[src/rtl/axi4lite_access_arbiter_pkg.sv]
// Shared types for the AXI4-Lite access arbiter: FSM state encoding and response decoding.
package axi4lite_access_arbiter_pkg;

    typedef enum logic [1:0] {
        IDLE,
        ADDRESS,
        RESPONSE,
        DONE
    } axi4lite_access_arbiter_state_e;

    // BRESP/RRESP bit 1 is set for both SLVERR and DECERR
    localparam int RESP_ERROR_BIT = 1;

endpackage

[src/rtl/rggen_axi4lite_if.sv]
// AXI4-Lite bundle between a bus master and the generated register block.
interface rggen_axi4lite_if #(
    parameter int ADDRESS_WIDTH = 7,
    parameter int BUS_WIDTH     = 32
);
    logic                     awvalid;
    logic                     awready;
    logic [ADDRESS_WIDTH-1:0] awaddr;
    logic [2:0]               awprot;
    logic                     wvalid;
    logic                     wready;
    logic [BUS_WIDTH-1:0]     wdata;
    logic [BUS_WIDTH/8-1:0]   wstrb;
    logic                     bvalid;
    logic                     bready;
    logic [1:0]               bresp;
    logic                     arvalid;
    logic                     arready;
    logic [ADDRESS_WIDTH-1:0] araddr;
    logic [2:0]               arprot;
    logic                     rvalid;
    logic                     rready;
    logic [BUS_WIDTH-1:0]     rdata;
    logic [1:0]               rresp;

    modport master (
        output awvalid, awaddr, awprot, wvalid, wdata, wstrb, bready,
        output arvalid, araddr, arprot, rready,
        input  awready, wready, bvalid, bresp, arready, rvalid, rdata, rresp
    );

    modport slave (
        input  awvalid, awaddr, awprot, wvalid, wdata, wstrb, bready,
        input  arvalid, araddr, arprot, rready,
        output awready, wready, bvalid, bresp, arready, rvalid, rdata, rresp
    );
endinterface

[src/rtl/access_rr_arbiter.sv]
// Combinational round-robin pick: first requester after lastGrant_i, wrapping modulo REQUESTERS.
module access_rr_arbiter #(
    parameter int REQUESTERS  = 2,
    parameter int INDEX_WIDTH = (REQUESTERS > 1) ? $clog2(REQUESTERS) : 1
) (
    input  logic [REQUESTERS-1:0]  request_i,
    input  logic [INDEX_WIDTH-1:0] lastGrant_i,
    output logic [INDEX_WIDTH-1:0] grant_o,
    output logic                   found_o
);

    logic [INDEX_WIDTH-1:0] candidate;

    // Walk offsets from farthest to nearest so the nearest pending requester is the last write
    always_comb begin
        grant_o   = '0;
        found_o   = 1'b0;
        candidate = '0;
        for (int offset = REQUESTERS; offset >= 1; offset--) begin
            candidate = INDEX_WIDTH'((int'(lastGrant_i) + offset) % REQUESTERS);
            if (request_i[candidate]) begin
                grant_o = candidate;
                found_o = 1'b1;
            end
        end
    end

endmodule

[src/rtl/axi4lite_access_arbiter.sv]
// Shares one AXI4-Lite master among several request/ack agents, one transaction at a time.
module axi4lite_access_arbiter
    import axi4lite_access_arbiter_pkg::*;
#(
    parameter int ADDRESS_WIDTH = 7,
    parameter int BUS_WIDTH     = 32,
    parameter int REQUESTERS    = 2
) (
    input  logic                                      i_clk,
    input  logic                                      i_rst,
    input  logic [REQUESTERS-1:0]                     i_request,
    input  logic [REQUESTERS-1:0]                     i_write,
    input  logic [REQUESTERS-1:0][ADDRESS_WIDTH-1:0]  i_address,
    input  logic [REQUESTERS-1:0][BUS_WIDTH-1:0]      i_write_data,
    input  logic [REQUESTERS-1:0][BUS_WIDTH/8-1:0]    i_strobe,
    output logic [REQUESTERS-1:0]                     o_ack,
    output logic                                      o_error,
    output logic [BUS_WIDTH-1:0]                      o_read_data,
    output logic                                      o_busy,
    rggen_axi4lite_if.master                          axi4lite_if
);

    localparam int INDEX_WIDTH = (REQUESTERS > 1) ? $clog2(REQUESTERS) : 1;

    axi4lite_access_arbiter_state_e state_q;
    logic [INDEX_WIDTH-1:0]         grant_d;
    logic                           found_d;
    logic [INDEX_WIDTH-1:0]         grant_q;
    logic [INDEX_WIDTH-1:0]         lastGrant_q;
    logic                           write_q;
    logic [ADDRESS_WIDTH-1:0]       address_q;
    logic [BUS_WIDTH-1:0]           writeData_q;
    logic [BUS_WIDTH/8-1:0]         strobe_q;
    logic                           awValid_q;
    logic                           wValid_q;
    logic                           arValid_q;
    logic                           bReady_q;
    logic                           rReady_q;
    logic                           awDone_q;
    logic                           wDone_q;
    logic [REQUESTERS-1:0]          ack_q;
    logic                           error_q;
    logic [BUS_WIDTH-1:0]           readData_q;
    logic                           busy_q;
    logic                           awComplete;
    logic                           wComplete;

    access_rr_arbiter #(
        .REQUESTERS  (REQUESTERS),
        .INDEX_WIDTH (INDEX_WIDTH)
    ) u_rr_arbiter (
        .request_i   (i_request),
        .lastGrant_i (lastGrant_q),
        .grant_o     (grant_d),
        .found_o     (found_d)
    );

    // Address and data channels may complete in either order or together
    assign awComplete = awDone_q | (awValid_q & axi4lite_if.awready);
    assign wComplete  = wDone_q  | (wValid_q  & axi4lite_if.wready);

    always_ff @(posedge i_clk) begin
        if (i_rst) begin
            state_q     <= IDLE;
            grant_q     <= '0;
            lastGrant_q <= INDEX_WIDTH'(REQUESTERS - 1);
            write_q     <= 1'b0;
            address_q   <= '0;
            writeData_q <= '0;
            strobe_q    <= '0;
            awValid_q   <= 1'b0;
            wValid_q    <= 1'b0;
            arValid_q   <= 1'b0;
            bReady_q    <= 1'b0;
            rReady_q    <= 1'b0;
            awDone_q    <= 1'b0;
            wDone_q     <= 1'b0;
            ack_q       <= '0;
            error_q     <= 1'b0;
            readData_q  <= '0;
            busy_q      <= 1'b0;
        end else begin
            ack_q <= '0;
            case (state_q)
                IDLE: begin
                    if (found_d) begin
                        grant_q     <= grant_d;
                        write_q     <= i_write[grant_d];
                        address_q   <= i_address[grant_d];
                        writeData_q <= i_write_data[grant_d];
                        strobe_q    <= i_strobe[grant_d];
                        awValid_q   <= i_write[grant_d];
                        wValid_q    <= i_write[grant_d];
                        arValid_q   <= ~i_write[grant_d];
                        awDone_q    <= 1'b0;
                        wDone_q     <= 1'b0;
                        busy_q      <= 1'b1;
                        state_q     <= ADDRESS;
                    end
                end
                ADDRESS: begin
                    if (write_q) begin
                        if (awValid_q && axi4lite_if.awready) begin
                            awValid_q <= 1'b0;
                            awDone_q  <= 1'b1;
                        end
                        if (wValid_q && axi4lite_if.wready) begin
                            wValid_q <= 1'b0;
                            wDone_q  <= 1'b1;
                        end
                        if (awComplete && wComplete) begin
                            bReady_q <= 1'b1;
                            state_q  <= RESPONSE;
                        end
                    end else if (arValid_q && axi4lite_if.arready) begin
                        arValid_q <= 1'b0;
                        rReady_q  <= 1'b1;
                        state_q   <= RESPONSE;
                    end
                end
                RESPONSE: begin
                    if (write_q) begin
                        if (bReady_q && axi4lite_if.bvalid) begin
                            bReady_q       <= 1'b0;
                            error_q        <= axi4lite_if.bresp[RESP_ERROR_BIT];
                            ack_q[grant_q] <= 1'b1;
                            state_q        <= DONE;
                        end
                    end else if (rReady_q && axi4lite_if.rvalid) begin
                        rReady_q       <= 1'b0;
                        error_q        <= axi4lite_if.rresp[RESP_ERROR_BIT];
                        readData_q     <= axi4lite_if.rdata;
                        ack_q[grant_q] <= 1'b1;
                        state_q        <= DONE;
                    end
                end
                DONE: begin
                    lastGrant_q <= grant_q;
                    busy_q      <= 1'b0;
                    state_q     <= IDLE;
                end
                default: state_q <= IDLE;
            endcase
        end
    end

    assign axi4lite_if.awvalid = awValid_q;
    assign axi4lite_if.awaddr  = address_q;
    assign axi4lite_if.awprot  = 3'b000;
    assign axi4lite_if.wvalid  = wValid_q;
    assign axi4lite_if.wdata   = writeData_q;
    assign axi4lite_if.wstrb   = strobe_q;
    assign axi4lite_if.bready  = bReady_q;
    assign axi4lite_if.arvalid = arValid_q;
    assign axi4lite_if.araddr  = address_q;
    assign axi4lite_if.arprot  = 3'b000;
    assign axi4lite_if.rready  = rReady_q;

    assign o_ack       = ack_q;
    assign o_error     = error_q;
    assign o_read_data = readData_q;
    assign o_busy      = busy_q;

endmodule

[src/flat_wrapper.sv]
// flat-port wrapper written by rule: the top's interface ports become plain ports
module axi4lite_access_arbiter_flat import axi4lite_access_arbiter_pkg::*;
#(
    parameter int ADDRESS_WIDTH = 7,
    parameter int BUS_WIDTH     = 32,
    parameter int REQUESTERS    = 2
)
  (i_clk, i_rst, i_request, i_write, i_address, i_write_data, i_strobe, o_ack, o_error, o_read_data, o_busy, axi4lite_if_awvalid, axi4lite_if_awaddr, axi4lite_if_awprot, axi4lite_if_wvalid, axi4lite_if_wdata, axi4lite_if_wstrb, axi4lite_if_bready, axi4lite_if_arvalid, axi4lite_if_araddr, axi4lite_if_arprot, axi4lite_if_rready, axi4lite_if_awready, axi4lite_if_wready, axi4lite_if_bvalid, axi4lite_if_bresp, axi4lite_if_arready, axi4lite_if_rvalid, axi4lite_if_rdata, axi4lite_if_rresp);
  rggen_axi4lite_if #(.ADDRESS_WIDTH(ADDRESS_WIDTH), .BUS_WIDTH(BUS_WIDTH)) axi4lite_if_i ();
  input  logic i_clk;
  input  logic i_rst;
  input  logic [REQUESTERS-1:0] i_request;
  input  logic [REQUESTERS-1:0] i_write;
  input  logic [REQUESTERS-1:0][ADDRESS_WIDTH-1:0] i_address;
  input  logic [REQUESTERS-1:0][BUS_WIDTH-1:0] i_write_data;
  input  logic [REQUESTERS-1:0][BUS_WIDTH/8-1:0] i_strobe;
  output logic [REQUESTERS-1:0] o_ack;
  output logic o_error;
  output logic [BUS_WIDTH-1:0] o_read_data;
  output logic o_busy;
  output wire logic [$bits(axi4lite_if_i.awvalid)-1:0] axi4lite_if_awvalid;
  output wire logic [$bits(axi4lite_if_i.awaddr)-1:0] axi4lite_if_awaddr;
  output wire logic [$bits(axi4lite_if_i.awprot)-1:0] axi4lite_if_awprot;
  output wire logic [$bits(axi4lite_if_i.wvalid)-1:0] axi4lite_if_wvalid;
  output wire logic [$bits(axi4lite_if_i.wdata)-1:0] axi4lite_if_wdata;
  output wire logic [$bits(axi4lite_if_i.wstrb)-1:0] axi4lite_if_wstrb;
  output wire logic [$bits(axi4lite_if_i.bready)-1:0] axi4lite_if_bready;
  output wire logic [$bits(axi4lite_if_i.arvalid)-1:0] axi4lite_if_arvalid;
  output wire logic [$bits(axi4lite_if_i.araddr)-1:0] axi4lite_if_araddr;
  output wire logic [$bits(axi4lite_if_i.arprot)-1:0] axi4lite_if_arprot;
  output wire logic [$bits(axi4lite_if_i.rready)-1:0] axi4lite_if_rready;
  input wire logic [$bits(axi4lite_if_i.awready)-1:0] axi4lite_if_awready;
  input wire logic [$bits(axi4lite_if_i.wready)-1:0] axi4lite_if_wready;
  input wire logic [$bits(axi4lite_if_i.bvalid)-1:0] axi4lite_if_bvalid;
  input wire logic [$bits(axi4lite_if_i.bresp)-1:0] axi4lite_if_bresp;
  input wire logic [$bits(axi4lite_if_i.arready)-1:0] axi4lite_if_arready;
  input wire logic [$bits(axi4lite_if_i.rvalid)-1:0] axi4lite_if_rvalid;
  input wire logic [$bits(axi4lite_if_i.rdata)-1:0] axi4lite_if_rdata;
  input wire logic [$bits(axi4lite_if_i.rresp)-1:0] axi4lite_if_rresp;
  assign axi4lite_if_awvalid = axi4lite_if_i.awvalid;
  assign axi4lite_if_awaddr = axi4lite_if_i.awaddr;
  assign axi4lite_if_awprot = axi4lite_if_i.awprot;
  assign axi4lite_if_wvalid = axi4lite_if_i.wvalid;
  assign axi4lite_if_wdata = axi4lite_if_i.wdata;
  assign axi4lite_if_wstrb = axi4lite_if_i.wstrb;
  assign axi4lite_if_bready = axi4lite_if_i.bready;
  assign axi4lite_if_arvalid = axi4lite_if_i.arvalid;
  assign axi4lite_if_araddr = axi4lite_if_i.araddr;
  assign axi4lite_if_arprot = axi4lite_if_i.arprot;
  assign axi4lite_if_rready = axi4lite_if_i.rready;
  assign axi4lite_if_i.awready = axi4lite_if_awready;
  assign axi4lite_if_i.wready = axi4lite_if_wready;
  assign axi4lite_if_i.bvalid = axi4lite_if_bvalid;
  assign axi4lite_if_i.bresp = axi4lite_if_bresp;
  assign axi4lite_if_i.arready = axi4lite_if_arready;
  assign axi4lite_if_i.rvalid = axi4lite_if_rvalid;
  assign axi4lite_if_i.rdata = axi4lite_if_rdata;
  assign axi4lite_if_i.rresp = axi4lite_if_rresp;
  axi4lite_access_arbiter #(.ADDRESS_WIDTH(ADDRESS_WIDTH), .BUS_WIDTH(BUS_WIDTH), .REQUESTERS(REQUESTERS)) u_core (.i_clk(i_clk), .i_rst(i_rst), .i_request(i_request), .i_write(i_write), .i_address(i_address), .i_write_data(i_write_data), .i_strobe(i_strobe), .o_ack(o_ack), .o_error(o_error), .o_read_data(o_read_data), .o_busy(o_busy), .axi4lite_if(axi4lite_if_i));
endmodule
[config.mk]
export PLATFORM = ihp-sg13g2
export DESIGN_NAME = axi4lite_access_arbiter_flat
export DESIGN_NICKNAME = d
export VERILOG_FILES = /design/src/rtl/axi4lite_access_arbiter_pkg.sv /design/src/rtl/rggen_axi4lite_if.sv /design/src/rtl/access_rr_arbiter.sv /design/src/rtl/axi4lite_access_arbiter.sv /design/src/flat_wrapper.sv
export SDC_FILE = /design/constraint.sdc
export NUM_CORES = 1
export LEC_CHECK = 0
export BUFFER_PORTS_ARGS = -buffer_cell sg13g2_buf_2
export CAP_MARGIN = 20
export CORE_MARGIN = 22
export CORE_UTILIZATION = 40
export DETAILED_ROUTE_END_ITERATION = 10
export PLACE_DENSITY = 0.78
export SYNTH_ARGS = -nofsm -noshare
export SYNTH_HDL_FRONTEND = slang
export SYNTH_SLANG_ARGS = --single-unit
[constraint.sdc]
create_clock -name i_clk -period 2 [get_ports i_clk]
set_input_delay 0.4 -clock i_clk [delete_from_list [all_inputs] [get_ports i_clk]]
set_output_delay 0.4 -clock i_clk [all_outputs]
set_load 0.05 [all_outputs]
[ihp-sg13g2_excerpts/config.mk]
# Excerpt of ihp-sg13g2/config.mk
# A value set with ?= is a default, which the design's own settings replace.
export DONT_USE_CELLS += \
sg13g2_lgcp_1 \
sg13g2_sighold \
sg13g2_slgcp_1 \
sg13g2_dfrbp_2
export IO_PLACER_V ?= Metal2
export IO_PLACER_H ?= Metal3
export CORE_MARGIN ?= 17.5
export PLACE_DENSITY ?= 0.65
export MIN_ROUTING_LAYER    ?= Metal2
export MAX_ROUTING_LAYER    ?= Metal5
[ihp-sg13g2_excerpts/tech.lef]
# Excerpt of ihp-sg13g2/lef/sg13g2_tech.lef
LAYER Metal1
  TYPE ROUTING ;
  DIRECTION HORIZONTAL ;
  PITCH 0.42 ;
  WIDTH 0.16 ;
END Metal1
LAYER Metal2
  TYPE ROUTING ;
  DIRECTION VERTICAL ;
  PITCH 0.48 ;
  WIDTH 0.20 ;
END Metal2
LAYER Metal3
  TYPE ROUTING ;
  DIRECTION HORIZONTAL ;
  PITCH 0.42 ;
  WIDTH 0.20 ;
END Metal3
LAYER Metal4
  TYPE ROUTING ;
  DIRECTION VERTICAL ;
  PITCH 0.48 ;
  WIDTH 0.20 ;
END Metal4
LAYER Metal5
  TYPE ROUTING ;
  DIRECTION HORIZONTAL ;
  PITCH 0.42 ;
  WIDTH 0.20 ;
END Metal5
# Excerpt of ihp-sg13g2/lef/sg13g2_stdcell.lef
SITE CoreSite
  CLASS CORE ;
  SIZE 0.48 BY 3.78 ;
END CoreSite
[ihp-sg13g2_excerpts/setRC.tcl]
# Excerpt of ihp-sg13g2/setRC.tcl
# kohm/um and pF/um, for estimates until the routed wires are extracted.
set_layer_rc -layer Metal2 -resistance 2.53519E-03 -capacitance 1.69121E-04
set_layer_rc -layer Metal3 -resistance 1.54329E-03 -capacitance 1.82832E-04
set_layer_rc -layer Metal4 -resistance 6.31424E-04 -capacitance 1.66454E-04
set_layer_rc -layer Metal5 -resistance 6.84051E-04 -capacitance 8.57431E-05
set_wire_rc -signal -resistance 2.07259E-03 -capacitance 1.73072E-04
set_wire_rc -clock -resistance 2.48603E-03 -capacitance 1.44812E-04
[ihp-sg13g2_excerpts/cells.lib]
/* An excerpt, not the whole library; the values are those that the flow read. It holds, for a
   selection of cell families, the type with the most total area after synthesis. Some cells of the
   worst setup path after synthesis are included. Delay tables are given for some arcs of that path,
   cut to the rows and columns near its slews and loads. The other tables are samples, cut to their
   first index points. Everything else is left out. */
/* ihp-sg13g2/lib/sg13g2_stdcell_typ_1p20V_25C.lib */
library (sg13g2_stdcell_typ_1p20V_25C) {
  delay_model : table_lookup;
  capacitive_load_unit (1,pf);
  leakage_power_unit : "1pW";
  time_unit : "1ns";
  voltage_unit : "1V";
  input_threshold_pct_fall : 50;
  input_threshold_pct_rise : 50;
  nom_temperature : 25;
  nom_voltage : 1.2;
  output_threshold_pct_fall : 50;
  output_threshold_pct_rise : 50;
  slew_lower_threshold_pct_fall : 20;
  slew_lower_threshold_pct_rise : 20;
  slew_upper_threshold_pct_fall : 80;
  slew_upper_threshold_pct_rise : 80;
  operating_conditions (sg13g2_stdcell_typ_1p20V_25C) {
    process : 1;
    temperature : 25;
    voltage : 1.2;
  }
  lu_table_template (TIMING_DELAY_7x7ds1) {
    variable_1 : input_net_transition;
    variable_2 : total_output_net_capacitance;
  }
  power_lut_template (passive_POWER_7x1ds1) {
    variable_1 : input_transition_time;
  }
  cell (sg13g2_a21oi_1) {
    area : 9.072;
    cell_leakage_power : 114.477;
    pin (Y) {
      direction : "output";
      function : "!((A1*A2)+B1)";
      max_capacitance : 0.3;
    }
    pin (A1) {
      direction : "input";
      capacitance : 0.00301392;
    }
    pin (A2) {
      direction : "input";
      capacitance : 0.00304949;
    }
    pin (B1) {
      direction : "input";
      capacitance : 0.00287829;
    }
  }
  cell (sg13g2_a21oi_2) {
    area : 14.5152;
    pin (Y) {
      direction : "output";
      function : "!((A1*A2)+B1)";
      max_capacitance : 0.6;
      timing () {
        related_pin : "A1";
        timing_sense : negative_unate;
        timing_type : combinational;
        cell_rise (TIMING_DELAY_7x7ds1) {
          index_1 ("0.0186, 0.0966, 0.174");
          index_2 ("0.001, 0.0468");
          values ( \
            "0.0426892, 0.17852", \
            "0.0672979, 0.210893", \
            "0.0802396, 0.238021" \
          );
        }
      }
    }
    pin (A1) {
      direction : "input";
      capacitance : 0.00581304;
    }
    pin (A2) {
      direction : "input";
      capacitance : 0.00608028;
    }
    pin (B1) {
      direction : "input";
      capacitance : 0.00564011;
    }
  }
  cell (sg13g2_and3_1) {
    area : 12.7008;
    cell_leakage_power : 146.662;
    pin (X) {
      direction : "output";
      function : "(A*B*C)";
      max_capacitance : 0.3;
    }
    pin (A) {
      direction : "input";
      capacitance : 0.00253572;
    }
    pin (B) {
      direction : "input";
      capacitance : 0.00251441;
    }
    pin (C) {
      direction : "input";
      capacitance : 0.00252248;
    }
  }
  cell (sg13g2_buf_8) {
    area : 23.5872;
    pin (X) {
      direction : "output";
      function : "A";
      max_capacitance : 2.4;
      timing () {
        related_pin : "A";
        timing_sense : positive_unate;
        timing_type : combinational;
        cell_rise (TIMING_DELAY_7x7ds1) {
          index_1 ("0.0186, 0.0966, 0.174");
          index_2 ("0.001, 0.1872");
          values ( \
            "0.0558704, 0.128711", \
            "0.0936785, 0.167695", \
            "0.118276, 0.194256" \
          );
        }
      }
    }
    pin (A) {
      direction : "input";
      capacitance : 0.00856578;
    }
  }
  cell (sg13g2_dfrbpq_1) {
    area : 48.9888;
    cell_leakage_power : 510.516;
    pin (Q) {
      direction : "output";
      function : "IQ";
      max_capacitance : 0.3;
    }
    pin (CLK) {
      direction : "input";
      capacitance : 0.00276968;
      internal_power () {
        rise_power (passive_POWER_7x1ds1) {
          index_1 ("0.0186, 0.0966");
          values ( \
            "0.0110468, 0.0106605" \
          );
        }
      }
    }
    pin (D) {
      direction : "input";
      capacitance : 0.00141962;
    }
    pin (RESET_B) {
      direction : "input";
      capacitance : 0.00508666;
    }
    ff (IQ,IQN) {
      clear : "RESET_B'";
      clocked_on : "CLK";
      next_state : "D";
    }
  }
  cell (sg13g2_nand2_2) {
    area : 10.8864;
    pin (Y) {
      direction : "output";
      function : "!(A*B)";
      max_capacitance : 0.6;
      timing () {
        related_pin : "B";
        timing_sense : negative_unate;
        timing_type : combinational;
        cell_fall (TIMING_DELAY_7x7ds1) {
          index_1 ("0.0186, 0.0966");
          index_2 ("0.001, 0.0468");
          values ( \
            "0.0335398, 0.133185", \
            "0.0573555, 0.170153" \
          );
        }
      }
    }
    pin (A) {
      direction : "input";
      capacitance : 0.00559162;
    }
    pin (B) {
      direction : "input";
      capacitance : 0.00571313;
    }
  }
  cell (sg13g2_nand3b_1) {
    area : 12.7008;
    pin (Y) {
      direction : "output";
      function : "!(!A_N*B*C)";
      max_capacitance : 0.3;
      timing () {
        related_pin : "C";
        timing_sense : negative_unate;
        timing_type : combinational;
        cell_fall (TIMING_DELAY_7x7ds1) {
          index_1 ("0.0186, 0.0966");
          index_2 ("0.001, 0.0234");
          values ( \
            "0.0602347, 0.196311", \
            "0.0852217, 0.226951" \
          );
        }
      }
    }
    pin (A_N) {
      direction : "input";
      capacitance : 0.00222256;
    }
    pin (B) {
      direction : "input";
      capacitance : 0.00297309;
    }
    pin (C) {
      direction : "input";
      capacitance : 0.00298984;
    }
  }
  cell (sg13g2_nor2_2) {
    area : 10.8864;
    pin (Y) {
      direction : "output";
      function : "!(A+B)";
      max_capacitance : 0.3;
      timing () {
        related_pin : "B";
        timing_sense : negative_unate;
        timing_type : combinational;
        cell_rise (TIMING_DELAY_7x7ds1) {
          index_1 ("0.0966, 0.174");
          index_2 ("0.001, 0.0234, 0.039, 0.0648");
          values ( \
            "0.0515849, 0.133242, 0.179925, 0.255235", \
            "0.062146, 0.161613, 0.212425, 0.289809" \
          );
        }
      }
    }
    pin (A) {
      direction : "input";
      capacitance : 0.00580332;
    }
    pin (B) {
      direction : "input";
      capacitance : 0.00560432;
    }
  }
}
## The excerpt's cells in the synthesized netlist

Cells by type:

| cell | number | area (um^2) |
|---|---|---|
| dfrbpq_1 | 91 | 4458.0 |
| a21oi_1 | 101 | 916.3 |
| and3_1 | 45 | 571.5 |
| a21oi_2 | 30 | 435.5 |
| nand2_2 | 30 | 326.6 |
| buf_8 | 9 | 212.3 |
| nand3b_1 | 2 | 25.4 |
| nor2_2 | 1 | 10.9 |
| types not in the excerpt (22) | 182 | 1549.5 |
| all cells | 491 | 8505.9 |

## Cell delays on the worst setup path before layout

OpenSTA, ideal clock, no wires.

| start of the path | value |
|---|---|
| kind | in2reg |
| input arrival | 0.4000 ns |

Arc by arc:

| cell | pins | transitions | input transition (ns) | load (pF) | arc delay (ns) |
|---|---|---|---|---|---|
| nand3b_1 | C->Y | rise->fall | 0.0000 | 0.0129 | 0.1258 |
| nor2_2 | B->Y | fall->rise | 0.1534 | 0.0323 | 0.1825 |
| buf_8 | A->X | rise->rise | 0.1647 | 0.0595 | 0.1391 |
| nand2_2 | B->Y | rise->fall | 0.0483 | 0.0059 | 0.0537 |
| a21oi_2 | A1->Y | fall->rise | 0.0327 | 0.0014 | 0.0484 |

| at the end point | value |
|---|---|
| arrival | 0.9496 ns |
| required time | 1.8722 ns |
| path slack | 0.9226 ns |

==> reports/metrics.yaml <==
status: "finished, violations left"
failed_checks: "fanout limit"
drc: 0
first_global_vias: 4392
viasPerCell: 5.23
reg2reg_slack_ns: 0.69
clockBufferDepth: 2
hpwl_mm: 18.6
path_clk_slew_ns: 0.03
reg2reg_from: "u_core.write_q"
core-area_sq_um: 20900
reg2reg_depth: 6
p_leak_nw: 641
ir_drop_mv: 10.3
die_h_um: 190
dieArea_sq_um: 36000
hold_path_end: "u_core.o_read_data[2]"
synth_cell_types: 30
finalSetupTns_ns: 0
yosysWarnings: 1
rows: 38
hp-start: "axi4lite_if_rdata[2]"
portBuffers: 221
nNetsFinal: 964
grt_usage: 0.0803
hold_violations: 0
grt_max_degree: 17
drtIter0Drc: 286
drv_slew: 0
path_max_fanout: 8
taps: 0
criticalPathCategory: "register to register"
layout-drive-gt1-share: 0.363
initial_core_util: 0.407
max_freq_mhz: 765
placed_cell_area_sq_um: 11000
io_pins: 230
cp.arrival_ns: 1.47
clkLatencyLatePin_ns: 0.29
ys_seq_elements: 91
synthCells: 491
crit_required_ns: 2.16
drv_cap: 0
wire_per_inst_um: 26.4
slew_headroom: 0.901
grt_pass1_wl_mm: 32.3
setup_viol: 0
start_kind: "register"
tightest_slew_ns: 0.249
seqCellArea_sq_um: 4460
cts_tree: "built"
multi_input_area_sq_um: 3400
postCtsSetupBuffers: 0
min_path_type: "primary input to register"
cts_hold_buf: 0
syn_area_sq_um: 8510
firstDrtPassIters: 6
cts_buffers: 17
routed_wl_mm: 22.1
final.setup_skew_ns: 0.00849
ctsResizeCount: 0
cts.sinks: 91
die_x_um: 190
gr-total-overflow: 0
hold_path_depth: 3
drv_fanout: 1
cts-root-buf: "buf_8"
fin_crit_ns: 1.31
avgSynthCellArea_sq_um: 17.3
antenna_cells: 0
min_period_over_period: 0.654
htreeDepth: 4
r2r-end: "u_core.o_read_data[11]"
routabilityCongestion: 0.601
final_area_sq_um: 11800
rsz0062_at_grt: "no"
p_per_area_nw_per_um2: 485
worst_setup_path_end_kind: "register"
drtAntennaViolNets: 0
antenna_found_initial: 0
yosysSeqAreaShare: 0.524
routed-via-count: 4361
syn_to_final_growth_pct: 38.9
n_fill_cell: 1150
[cells in the final DEF, fill, tap and decap left out, types with 3 or more instances in the layout]
cell	instances
buf_2	223
a21oi_1	101
dfrbpq_1	91
tiehi	91
buf_1	58
o21ai_1	47
nand2_1	45
and3_1	45
nand2_2	30
a21oi_2	30
buf_16	16
inv_1	10
nand3_1	9
nor3_1	6
tielo	6
nor2_1	4
nor2b_1	3
and2_1	3
[through the flow]
step                      hold slack [ns]  cells   util  worst slack, ns  total power (W)
after detailed placement            0.280    812  0.528            0.448          0.00399
final                               0.273    834  0.565            0.693          0.00573
after CTS                           0.255    834  0.565            0.696          0.00577
after floorplan                     0.263    586      -            0.923          0.00366
after global placement              0.278    812  0.528            0.463          0.00398
after global routing                0.247    834  0.565            0.594          0.00594
[routing by layer]
metal / up-vias / GRT usage / wire (um)
Metal3: 91 / 0.114 / 8830
Metal1: 2350 / - / -
Metal4: 0 / 0.00349 / 798
Metal2: 1920 / 0.217 / 12400
Metal5: - / 0 / 0
[kinds of logic (layout without fill, tap and decap cells)]
logic type	Yosys count	count (layout)	share of synthesized area
AND/OR/NAND/NOR	157	157	0.186
multiplexers	1	1	0.00213
other	2	97	0.00171
flip-flops	91	91	0.524
AO/OA/AOI/OAI	180	180	0.212
buffers and inverters	60	308	0.0740
[layout make-up]
class | count | area share
Inverter | 5 | 0.00230
Tie cell | 97 | 0.0596
Clock buffer | 17 | 0.0634
Timing Repair Buffer | 281 | 0.207
Multi-Input combinational cell | 338 | 0.288
Clock inverter | 5 | 0.00230
Sequential cell | 91 | 0.377
[where the power goes]
part	switching [W]	internal, W
Sequential	0.0000912	0.00275
Clock	0.000559	0.00120
Combinational	0.000786	0.000341
Total	0.00144	0.00430
[cell usage after synthesis]
| cell | number | share of area |
|---|---|---|
| nand2_2 | 30 | 0.038 |
| tielo | 1 | 0.00085 |
| mux2_1 | 1 | 0.0021 |
| or2_1 | 2 | 0.0021 |
| nor2b_1 | 3 | 0.0032 |
| o21ai_1 | 47 | 0.050 |
| tiehi | 1 | 0.00085 |
| nor2b_2 | 2 | 0.0030 |
| a21o_1 | 1 | 0.0015 |
| and2_1 | 3 | 0.0032 |
| buf_2 | 15 | 0.016 |
| nand3b_1 | 2 | 0.0030 |
| buf_1 | 27 | 0.023 |
| nor3_1 | 6 | 0.0064 |
| nand2_1 | 45 | 0.038 |
| nand3_1 | 9 | 0.0096 |
| buf_8 | 9 | 0.025 |
| inv_1 | 5 | 0.0032 |
| a21oi_2 | 30 | 0.051 |
| or4_1 | 1 | 0.0017 |
| buf_4 | 4 | 0.0068 |
| nor2_1 | 4 | 0.0034 |
| or3_1 | 1 | 0.0015 |
| a21oi_1 | 101 | 0.11 |
| nand2b_1 | 2 | 0.0021 |
| nor2_2 | 1 | 0.0013 |
| dfrbpq_1 | 91 | 0.52 |
| nand4_1 | 1 | 0.0013 |
| a221oi_1 | 1 | 0.0017 |
| and3_1 | 45 | 0.067 |
[flip-flops by register name, indices dropped and copies added (netlist names), 2 cells and up]
register,cells
u_core.axi4lite_if.wdata,32
u_core.o_read_data,32
u_core.axi4lite_if.araddr,7
u_core.axi4lite_if.wstrb,4
u_core.o_ack,2
u_core.state_q,2
[worst max path at each step]
stage	start	slack (ns)	end	cells after the start
6_report	u_core.write_q	0.69	u_core.o_read_data[11]	6
5_1_grt	u_core.write_q	0.59	u_core.o_read_data[11]	6
3_3_place_gp	i_request[0]	0.46	u_core.axi4lite_if.wdata[17]	8
4_1_cts	u_core.write_q	0.70	u_core.o_read_data[11]	6
2_1_floorplan	axi4lite_if_rvalid	0.92	u_core.o_read_data[11]	5
3_5_place_dp	i_request[0]	0.45	u_core.axi4lite_if.wdata[10]	8
[worst max-delay path, cell delays in order, from the launching register on]
cell and delay [ns]:
dfrbpq_1 0.26, nand3b_1 0.24, or2_1 0.22, buf_1 0.16, buf_1 0.17, nand2_1 0.08
a21oi_2 0.06
No activity file was read; power rests on OpenSTA's default activity.
